===== src/rtl/uart_pkg.sv =====
// Shared definitions for the UART transmit port: register offsets, STATUS bit
// positions, FSM state encoding and the divisor clamp helper.
package uart_pkg;

  // Register offsets from BASE_ADDR
  localparam logic [1:0] OFF_TXDATA = 2'd0;
  localparam logic [1:0] OFF_STATUS = 2'd1;
  localparam logic [1:0] OFF_DIV    = 2'd2;
  localparam logic [1:0] OFF_CTRL   = 2'd3;

  // STATUS bit positions; FIFO count occupies [ST_CNT_LSB +: FIFO_AW+1]
  localparam int unsigned ST_FULL    = 0;
  localparam int unsigned ST_EMPTY   = 1;
  localparam int unsigned ST_BUSY    = 2;
  localparam int unsigned ST_OVF     = 3;
  localparam int unsigned ST_CNT_LSB = 8;

  // Transmit FSM encoding
  localparam logic [1:0] S_IDLE  = 2'd0;
  localparam logic [1:0] S_START = 2'd1;
  localparam logic [1:0] S_DATA  = 2'd2;
  localparam logic [1:0] S_STOP  = 2'd3;

  // A divisor of 0 would give a zero-length bit; store 1 instead.
  function automatic logic [15:0] clamp_div(input logic [15:0] d);
    return (d == 16'd0) ? 16'd1 : d;
  endfunction

endpackage


===== src/rtl/uart_tx_port_fifo.sv =====
// First-word-fall-through synchronous FIFO.
// Ports:
//   clk, resetb     clock, asynchronous active-low reset (clears pointers/count)
//   push, wdata     write strobe and data; ignored when full
//   pop             read strobe; ignored when empty
//   rdata           head entry, valid whenever !empty
//   count           occupancy 0..2**AW
//   full, empty     occupancy flags
module sync_fifo #(
  parameter int unsigned WIDTH = 8,
  parameter int unsigned AW    = 3
) (
  input  logic             clk,
  input  logic             resetb,
  input  logic             push,
  input  logic [WIDTH-1:0] wdata,
  input  logic             pop,
  output logic [WIDTH-1:0] rdata,
  output logic [AW:0]      count,
  output logic             full,
  output logic             empty
);

  localparam int unsigned DEPTH = 1 << AW;
  localparam int unsigned CW    = AW + 1;

  logic [WIDTH-1:0] mem [DEPTH];
  logic [AW-1:0]    wr_ptr_q, rd_ptr_q;
  logic [AW:0]      count_q, count_d;
  logic             do_push, do_pop;

  assign full    = (count_q == CW'(DEPTH));
  assign empty   = (count_q == '0);
  assign do_push = push & ~full;
  assign do_pop  = pop & ~empty;
  assign rdata   = mem[rd_ptr_q];
  assign count   = count_q;

  always_comb begin
    count_d = count_q;
    if (do_push && !do_pop) begin
      count_d = count_q + CW'(1);
    end else if (do_pop && !do_push) begin
      count_d = count_q - CW'(1);
    end
  end

  always_ff @(posedge clk or negedge resetb) begin
    if (!resetb) begin
      wr_ptr_q <= '0;
      rd_ptr_q <= '0;
      count_q  <= '0;
    end else begin
      if (do_push) wr_ptr_q <= wr_ptr_q + 1'b1;
      if (do_pop)  rd_ptr_q <= rd_ptr_q + 1'b1;
      count_q <= count_d;
    end
  end

  // Storage is not reset; only the pointers define validity.
  always_ff @(posedge clk) begin
    if (do_push) mem[wr_ptr_q] <= wdata;
  end

endmodule


===== src/rtl/uart_tx_port.sv =====
// Memory-mapped 8N1 UART transmitter on the core I/O bus.
// Ports:
//   clk, resetb       clock, asynchronous active-low reset
//   io_addr           register address; BASE_ADDR..BASE_ADDR+3 decoded
//   io_en, io_we      one-cycle access strobe and write qualifier
//   io_data_write     write data
//   io_data_read      registered read data, 0 when no read hit last cycle
//   tx                serial output, idle high, driven from a flop
//   irq_tx_empty      level interrupt: irq_en & FIFO empty & FSM idle
module uart_tx_port
  import uart_pkg::*;
#(
  parameter logic [7:0]  BASE_ADDR   = 8'h10,
  parameter int unsigned FIFO_AW     = 3,
  parameter logic [15:0] DEFAULT_DIV = 16'd104
) (
  input  logic        clk,
  input  logic        resetb,
  input  logic [7:0]  io_addr,
  input  logic        io_en,
  input  logic        io_we,
  input  logic [31:0] io_data_write,
  output logic [31:0] io_data_read,
  output logic        tx,
  output logic        irq_tx_empty
);

  localparam int unsigned CW = FIFO_AW + 1;

  // Bus decode
  logic [7:0] off;
  logic [1:0] reg_off;
  logic       sel, wr, rd, push_req;

  assign off      = io_addr - BASE_ADDR;
  assign sel      = io_en & (off[7:2] == 6'd0);
  assign reg_off  = off[1:0];
  assign wr       = sel & io_we;
  assign rd       = sel & ~io_we;
  assign push_req = wr & (reg_off == OFF_TXDATA);

  logic unused_wdata;
  assign unused_wdata = ^io_data_write[31:16];

  // FIFO
  logic          fifo_push, fifo_pop, fifo_full, fifo_empty;
  logic [7:0]    fifo_rdata;
  logic [CW-1:0] fifo_count, count_next;

  // Fullness is taken before any same-cycle pop.
  assign fifo_push = push_req & ~fifo_full;

  sync_fifo #(
    .WIDTH (8),
    .AW    (FIFO_AW)
  ) u_fifo (
    .clk    (clk),
    .resetb (resetb),
    .push   (fifo_push),
    .wdata  (io_data_write[7:0]),
    .pop    (fifo_pop),
    .rdata  (fifo_rdata),
    .count  (fifo_count),
    .full   (fifo_full),
    .empty  (fifo_empty)
  );

  assign count_next = fifo_count + CW'(fifo_push) - CW'(fifo_pop);

  // Control/status registers
  logic [15:0] div_q, div_d;
  logic        ctrl_q, ctrl_d;
  logic        ovf_q, ovf_d;
  logic [31:0] rdata_q, rdata_d;
  logic [31:0] status;

  // Transmit datapath
  logic [1:0]  state_q, state_d;
  logic [15:0] cnt_q, cnt_d;
  logic [15:0] reload_q, reload_d;
  logic [2:0]  bit_idx_q, bit_idx_d;
  logic [7:0]  shift_q, shift_d;
  logic        tx_q, tx_d;
  logic        irq_q, irq_d;

  always_comb begin
    div_d  = div_q;
    ctrl_d = ctrl_q;
    ovf_d  = ovf_q;
    if (push_req && fifo_full) ovf_d = 1'b1;
    if (wr) begin
      unique case (reg_off)
        OFF_STATUS: if (io_data_write[ST_OVF]) ovf_d = 1'b0;
        OFF_DIV:    div_d  = clamp_div(io_data_write[15:0]);
        OFF_CTRL:   ctrl_d = io_data_write[0];
        default:    ;
      endcase
    end
  end

  always_comb begin
    status                     = '0;
    status[ST_FULL]            = fifo_full;
    status[ST_EMPTY]           = fifo_empty;
    status[ST_BUSY]            = (state_q != S_IDLE);
    status[ST_OVF]             = ovf_q;
    status[ST_CNT_LSB +: CW]   = fifo_count;
  end

  always_comb begin
    rdata_d = '0;
    if (rd) begin
      unique case (reg_off)
        OFF_STATUS: rdata_d = status;
        OFF_DIV:    rdata_d = {16'h0, div_q};
        OFF_CTRL:   rdata_d = {31'h0, ctrl_q};
        default:    rdata_d = '0;
      endcase
    end
  end

  // Bit timer counts down from DIV-1; a bit ends when it reaches 0.
  always_comb begin
    state_d   = state_q;
    cnt_d     = cnt_q;
    reload_d  = reload_q;
    bit_idx_d = bit_idx_q;
    shift_d   = shift_q;
    fifo_pop  = 1'b0;
    unique case (state_q)
      S_IDLE: begin
        if (!fifo_empty) begin
          fifo_pop  = 1'b1;
          shift_d   = fifo_rdata;
          reload_d  = div_q;
          cnt_d     = div_q - 16'd1;
          bit_idx_d = 3'd0;
          state_d   = S_START;
        end
      end
      S_START: begin
        if (cnt_q == 16'd0) begin
          cnt_d   = reload_q - 16'd1;
          state_d = S_DATA;
        end else begin
          cnt_d = cnt_q - 16'd1;
        end
      end
      S_DATA: begin
        if (cnt_q == 16'd0) begin
          cnt_d   = reload_q - 16'd1;
          shift_d = {1'b0, shift_q[7:1]};
          if (bit_idx_q == 3'd7) begin
            state_d = S_STOP;
          end else begin
            bit_idx_d = bit_idx_q + 3'd1;
          end
        end else begin
          cnt_d = cnt_q - 16'd1;
        end
      end
      S_STOP: begin
        if (cnt_q == 16'd0) begin
          state_d = S_IDLE;
        end else begin
          cnt_d = cnt_q - 16'd1;
        end
      end
      default: state_d = S_IDLE;
    endcase
  end

  // tx and irq are computed from next-state values so the flops line up with the FSM.
  always_comb begin
    case (state_d)
      S_START: tx_d = 1'b0;
      S_DATA:  tx_d = shift_d[0];
      default: tx_d = 1'b1;
    endcase
    irq_d = ctrl_d & (count_next == '0) & (state_d == S_IDLE);
  end

  always_ff @(posedge clk or negedge resetb) begin
    if (!resetb) begin
      div_q     <= DEFAULT_DIV;
      ctrl_q    <= 1'b0;
      ovf_q     <= 1'b0;
      rdata_q   <= '0;
      state_q   <= S_IDLE;
      cnt_q     <= '0;
      reload_q  <= '0;
      bit_idx_q <= '0;
      shift_q   <= '0;
      tx_q      <= 1'b1;
      irq_q     <= 1'b0;
    end else begin
      div_q     <= div_d;
      ctrl_q    <= ctrl_d;
      ovf_q     <= ovf_d;
      rdata_q   <= rdata_d;
      state_q   <= state_d;
      cnt_q     <= cnt_d;
      reload_q  <= reload_d;
      bit_idx_q <= bit_idx_d;
      shift_q   <= shift_d;
      tx_q      <= tx_d;
      irq_q     <= irq_d;
    end
  end

  assign io_data_read = rdata_q;
  assign tx           = tx_q;
  assign irq_tx_empty = irq_q;

endmodule


===== config.mk =====
export PLATFORM = asap7
export DESIGN_NAME = uart_tx_port
export DESIGN_NICKNAME = d
export VERILOG_FILES = /design/src/rtl/uart_pkg.sv /design/src/rtl/uart_tx_port_fifo.sv /design/src/rtl/uart_tx_port.sv
export SDC_FILE = /design/constraint.sdc
export NUM_CORES = 1
export LEC_CHECK = 0
export ABC_AREA = 0
export ABC_CLOCK_PERIOD_IN_PS = 429
export BUFFER_PORTS_ARGS = -buffer_cell BUFx2_ASAP7_75t_R
export CAP_MARGIN = 30
export CORE_UTILIZATION = 30
export CORNER = TC
export CTS_CLUSTER_DIAMETER = 20
export CTS_CLUSTER_SIZE = 14
export DETAILED_ROUTE_END_ITERATION = 10
export GPL_ROUTABILITY_DRIVEN = 1
export SKIP_CTS_REPAIR_TIMING = 1
export SYNTH_ARGS = -nofsm -noshare
export SYNTH_HDL_FRONTEND = slang
export SYNTH_SLANG_ARGS = --single-unit

===== constraint.sdc =====
# times in ps, capacitances in fF
create_clock -name clk -period 429 [get_ports clk]
set_input_delay 21.45 -clock clk [delete_from_list [all_inputs] [get_ports clk]]
set_output_delay 21.45 -clock clk [all_outputs]
set_load 1 [all_outputs]

==> impl_results.md, run 1 <==
* Status: complete, no violations
* Fmax at 2618 MHz
* Worst slew pin tran at 159.2 ps
* Clock buffer count from CTS at 17
* Unique cell type count in the Yosys netlist at 33
* Root Driver: BUFx4
* Chip height at 22.35 um
* Clk sinks at 155
* PwrDens at 6270 nW/um^2
* Post-synthesis sequential area ratio at 0.4279
* Final hold viol count at 0
* Post-DP Area at 131.8 sq um
* Max-slew violation count at 0
* TritonRoute pass-1 iters at 4
* Number of antenna diodes at 0
* Global-route wire length before repair at 3.910 mm
* Most used cell along the critical path: OA21x2
* Worst skew pair latency at 87 ps
* Mapped Cells at 908
* Syn Area/Cell at 0.1368 sq um
* Core Box Area at 411.2 sq um
* Min Hold Slack at 2.289 ps
* Worst Hold Class: input port to asynchronous set/reset pin
* M2 Routed Length at 1.114 mm
* Headroom to the max-slew limit at 0.5026
* Worst Setup End Kind: flip-flop
* Final GP Congestion at 0.5692
* Drt drc at 0
* Area of the multi-input gates at 60.07 sq um
* Post-layout power at 0.0008906 W
* Layout area overhead at 14.34%
* Period minus WS final at 382.0 ps
* End of the worst register-to-register path: cnt_q[15]
* Vias in the first global route at 7438
* I/O pin cnt at 78
* Reg-to-reg setup timing slack at 47 ps
* M3 WL at 1.275 mm
* Leak pwr at 129.6 nW
* Register area at 53.16 sq um
* Maxcap violations at 0
* Fill cell instance count of the final layout at 1901
* Chip width at 22.35 um
* Synth Flop Type: DFFASRHQNx1
* Crit path buffers/inverters at 1
* Gr usage total at 0.06099
* Die area at 499.4 sq um
* Port bufs at 45
* Worst Setup SP: cnt_q[0]
* DR WL/cell at 2.095 um
* Reg2Reg Depth at 7
* Syn. warnings at 1
* Mapped cell area at 124.2 sq um
* Setup violations, final at 0
* Startpoint Class: flip-flop
* Tcrit/Tclk final at 0.8905
* Synth async-reset ratio at 0.5871
* Delay-heaviest family, CP: simple AND/OR/NAND/NOR gates
* Routed WL at 2.593 mm
* Worst Path Arrival at 459 ps
* Grt total ovfl at 0
* Largest net degree at the start of global routing at 65
* Fin nets at 1119
* Largest stage delay, worst path at 77 ps
* Clock transition at path regs at 17 ps
* Crit path to: cnt_q[15]
* Vias per cell at 6.796
* Site row count at 75
* Clk_skew at 6.749 ps
* Launch point of the worst reg-to-reg path: cnt_q[0]
* Fraction of layout cells with a size suffix above 1 at 0.3502
* Dpl hpwl at 1.748 mm
* Setup Crit Path Kind: flip-flop to flip-flop
* Worst Slack Setup Final at 46.96 ps
* Post-place setup slack at 48.97 ps
* Drt initial violations at 217
* TritonCTS clock tree: done
* Setup TNS at 0 ps
* Post-route ant nets at 0
* Bufs on Longest Clock Path at 2
* Via count at 8413
* Worst-path cell chain: AND4x1 > AND5x1 > AND3x1 > OAI21x1 > BUFx3 > OA21x2 > OA21x2
* WP data required at 506 ps
* RSZ-0062 raised after global routing: no
* H-tree depth at 4
* Starting Density at 0.3021
* Number of cells on the critical path at 7
* Yosys reg bits at 155
* Worst VDD drop at 2.357 mV
* Worst path slowest cell: DFFASRHQNx1
* Worst-path maximum fanout at 13
* Routed M4 length at 136 um
* Final Instance Area at 142.0 sq um
[metrics by stage]
| step | util | std cells |
|---|---|---|
| after CTS | 0.3350 | 1184 |
| after global placement | 0.3206 | 1152 |
| after detailed placement | 0.3206 | 1152 |
| final | 0.3455 | 1238 |
| after floorplan | - | 1013 |
| after global routing | 0.3455 | 1238 |
[synthesized netlist by cell type (all sizes together), types with 24 or more instances]
cell type / n / share of area
NAND2: 114 / 0.080
AOI21: 30 / 0.028
AND2: 39 / 0.027
DFFASRHQN: 91 / 0.28
NOR2: 39 / 0.027
OR3: 32 / 0.023
OA211: 42 / 0.039
DFFHQN: 64 / 0.15
AO21: 38 / 0.027
BUF: 82 / 0.057
AND4: 24 / 0.020
OA21: 82 / 0.067
XNOR2: 39 / 0.050
AND3: 27 / 0.019
INV: 88 / 0.031
[placed cells by master (no fill, tap or decap), types with 3 or more instances in the layout]
| cell | count |
|---|---|
| XOR2x2 | 5 |
| INVx1 | 88 |
| BUFx3 | 25 |
| OR3x1 | 32 |
| AOI21x1 | 30 |
| NAND2x1 | 114 |
| OA21x2 | 82 |
| AND3x1 | 27 |
| AND4x1 | 24 |
| OA211x2 | 42 |
| TIELOx1 | 16 |
| DFFASRHQNx1 | 91 |
| BUFx2 | 97 |
| OR2x2 | 9 |
| INVx3 | 4 |
| DFFHQNx1 | 64 |
| INVx8 | 3 |
| AO221x1 | 12 |
| OR5x1 | 7 |
| AND2x2 | 39 |
| BUFx10 | 16 |
| AO21x1 | 38 |
| NOR2x1 | 39 |
| AO32x1 | 6 |
| OAI21x1 | 6 |
| CKINVDCx5p33 | 3 |
| TIEHIx1 | 91 |
| OA22x2 | 7 |
| AND5x1 | 6 |
| XNOR2x2 | 39 |
| OR4x1 | 10 |
| AO22x1 | 4 |
[where the power goes]
part           total (W)  leakage (nW)  internal, W  switching (W)
Clock           0.000404          7.63     0.000207       0.000197
Sequential      0.000401          30.4     0.000385      0.0000167
Combinational  0.0000852          91.6    0.0000464      0.0000387
[cell families (layout without fill, tap and decap cells)]
group           count (synthesis)  count (layout)  synth area share
flops                         155             155            0.4279
compound gates                230             230            0.2035
simple gates                  307             307            0.2232
buf+inv                       170             245           0.08779
other cells                     2             107         0.0007042
xor+xnor                       44              44           0.05681
[state kept, by name (all words and copies together), names as in the netlist, 2 cells and up]
register / flops
u_fifo.wr_ptr_q: 3
io_data_read: 16
cnt_q: 16
u_fifo.count: 4
state_q: 2
u_fifo.mem: 64
bit_idx_q: 3
u_fifo.rd_ptr_q: 3
reload_q: 16
div_q: 16
shift_q: 8
[how the worst min path moves through the flow]
stage	startpoint	to	slack (ps)	depth (start not counted)
after CTS	io_data_write[13]	div_q[13]	-48	2
after global placement	io_data_write[12]	div_q[12]	48	2
after global routing	resetb	cnt_q[5]	0.1	5
after floorplan	resetb	div_q[3]	-5	0
after detailed placement	io_data_write[13]	div_q[13]	48	2
final	resetb	cnt_q[9]	2	5
[worst reg2reg max path, stage delays in order (launching register included)]
cell and delay, ps:
DFFASRHQNx1 77, AND4x1 59, AND5x1 71, AND3x1 42, OAI21x1 39, BUFx3 43
OA21x2 20, OA21x2 23
[metal layers]
metal  share of wire  vias to the layer above  track usage
M1                 -                     3280            -
M2              0.43                     4752       0.1435
M3              0.49                      319       0.1222
M4             0.052                       62      0.01464
M5             0.026                        0      0.01736
M6                 0                        0            0
M7                 0                        -            0
[final cells by class]
type,instances,area share
Multi-Input combinational cell,581,0.4229
Clock buffer,18,0.02679
Tie cell,107,0.03295
Timing Repair Buffer,125,0.07031
Inverter,88,0.02710
Tap cell,150,0.03079
Sequential cell,155,0.3743
Clock inverter,14,0.01488
Note: power is estimated with default switching activity, not from simulation.
==> inputs of run 2 (changes only) <==
==> constraint.sdc (replaced) <==
# times in ps, capacitances in fF
create_clock -name clk -period 429 [get_ports clk]
set_input_delay 42.9 -clock clk [delete_from_list [all_inputs] [get_ports clk]]
set_output_delay 42.9 -clock clk [all_outputs]
set_load 1 [all_outputs]
==> impl_results.md, run 2 (same netlist as run 1, synthesis figures left out) <==
* Leak pwr at 125.8 nW
* Reg2Reg Depth at 6
* Comb power frac at 0.092
* End of the worst register-to-register path: cnt_q[12]
* Gr usage total at 0.06129
* Headroom to the max-slew limit at 0.3617
* Clk pwr share at 0.445
* Grt total ovfl at 0
* TritonRoute pass-1 iters at 4
* Layout area overhead at 12.55%
* Final GP Congestion at 0.5528
* I/O pin cnt at 78
* H-tree depth at 4
* Period minus WS final at 379.2 ps
* Max-slew violation count at 0
* Post-route ant nets at 0
* Vias in the first global route at 7531
* Internal power at 0.0006207 W
* Worst skew pair latency at 87 ps
* Worst slew pin tran at 204.3 ps
* Status: finished, violations left
* Setup TNS at 0 ps
* Clk_skew at 6.134 ps
* Switching power at 0.0002463 W
* Non-Filler Instances at 1211
* Largest net degree at the start of global routing at 58
* Tcrit/Tclk final at 0.8840
* Vias per cell at 6.964
* Setup violations, final at 0
* Starting Density at 0.3021
* TritonCTS clock tree: done
* PwrDens at 6202 nW/um^2
* Worst-path maximum fanout at 17
* Worst Path Arrival at 444 ps
* Drt initial violations at 196
* Launch point of the worst reg-to-reg path: cnt_q[0]
* Root Driver: BUFx4
* Max reg flops at 64
* Fraction of layout cells with a size suffix above 1 at 0.3336
* WP data required at 494 ps
* Most common cell after layout, fill and taps aside: NAND2x1
* Via count at 8434
* Global-route wire length before repair at 3.944 mm
* Setup Crit Path Kind: flip-flop to flip-flop
* Drt drc at 0
* Worst Setup SP: cnt_q[0]
* Port bufs at 45
* Dpl hpwl at 1.758 mm
* Bufs on Longest Clock Path at 2
* Failing checks: negative hold slack
* Post-layout power at 0.0008671 W
* Number of antenna diodes at 0
* Die area at 499.4 sq um
* Crit path to: cnt_q[12]
* Clock buffer count from CTS at 17
* Clock transition at path regs at 17 ps
* Commonest cells after routing, fill and taps aside: 114 x NAND2x1, 91 x DFFASRHQNx1, 91 x TIEHIx1, 88 x INVx1, 82 x OA21x2
* Maxcap violations at 0
* DR WL/cell at 2.084 um
* Min Hold Slack at -0.08844 ps
* Reg power frac at 0.463
* Post-DP Area at 131.7 sq um
* Core Box Area at 411.2 sq um
* Final Instance Area at 139.8 sq um
* Fmax at 2637 MHz
* Worst Hold Class: input port to asynchronous set/reset pin
* Clk sinks at 155
* Fin nets at 1092
* Worst VDD drop at 2.464 mV
* Reg-to-reg setup timing slack at 50 ps
* Site row count at 75
* Routed WL at 2.524 mm
* Startpoint Class: flip-flop
* Sw Share at 0.2840
* RSZ-0062 raised after global routing: no
* Worst Setup End Kind: flip-flop
* Final hold viol count at 1
* Placed insts at 1151
* Largest Register: u_fifo.mem
* Chip width at 22.35 um
* Chip height at 22.35 um
## run 2: cell types whose count changed in the layout (fill, tap and decap cells not counted), sizes merged
cell	previous run	this run
CKINVDC	3	5
BUF	143	118
INV	99	95
## run 2: worst min path at each step
| stage | start | to | slack [ps] | cells after the start |
|---|---|---|---|---|
| 5_1_grt | resetb | u_fifo.count[2] | 2 | 3 |
| 4_1_cts | io_data_write[12] | div_q[12] | -26 | 2 |
| 3_5_place_dp | reload_q[15] | reload_q[15] | 63 | 1 |
| 6_report | resetb | u_fifo.count[2] | -0.09 | 3 |
| 2_1_floorplan | resetb | div_q[3] | 16 | 0 |
| 3_3_place_gp | bit_idx_q[2] | bit_idx_q[2] | 62 | 1 |
## run 2: critical path, cell delays in order, from the launching register on
cell and delay (ps):
DFFASRHQNx1 77, AND4x1 59, AND5x1 69, AND3x1 39
OA21x2 54, AO21x1 27, AO221x1 27
## run 2: stage by stage
step,setup WS [ps],utilization
after floorplan,83.92,-
after global placement,58.30,0.3204
after detailed placement,56.95,0.3204
after CTS,54.75,0.3351
after global routing,39.96,0.3400
final,49.76,0.3400
## run 2: power groups by stage
stage	clock network [W]	logic (W)	registers, W
3_3_place_gp	0	0.0000742	0.000413
3_5_place_dp	0	0.0000746	0.000413
4_1_cts	0.000390	0.0000747	0.000402
2_1_floorplan	0	0.0000640	0.000409
5_1_grt	0.000403	0.0000841	0.000402
6_report	0.000386	0.0000796	0.000401
## run 2: layout make-up
class                      count  area [sq um]
fill                        1939         271.3
multi-input combinational    581         60.07
sequential                   155         53.16
timing repair buffer          98         7.640
tie                          107         4.680
tap                          150         4.374
inverter                      88         3.849
clock buffer                  20         3.689
clock inverter                12         2.347
## run 2: metal layers
metal | wire, um | track usage | share of wire
M5 | 49 | 0.01536 | 0.019
M4 | 162 | 0.01456 | 0.064
M3 | 1276 | 0.1246 | 0.51
M7 | 0 | 0 | 0
M6 | 0 | 0 | 0
M2 | 1035 | 0.1441 | 0.41
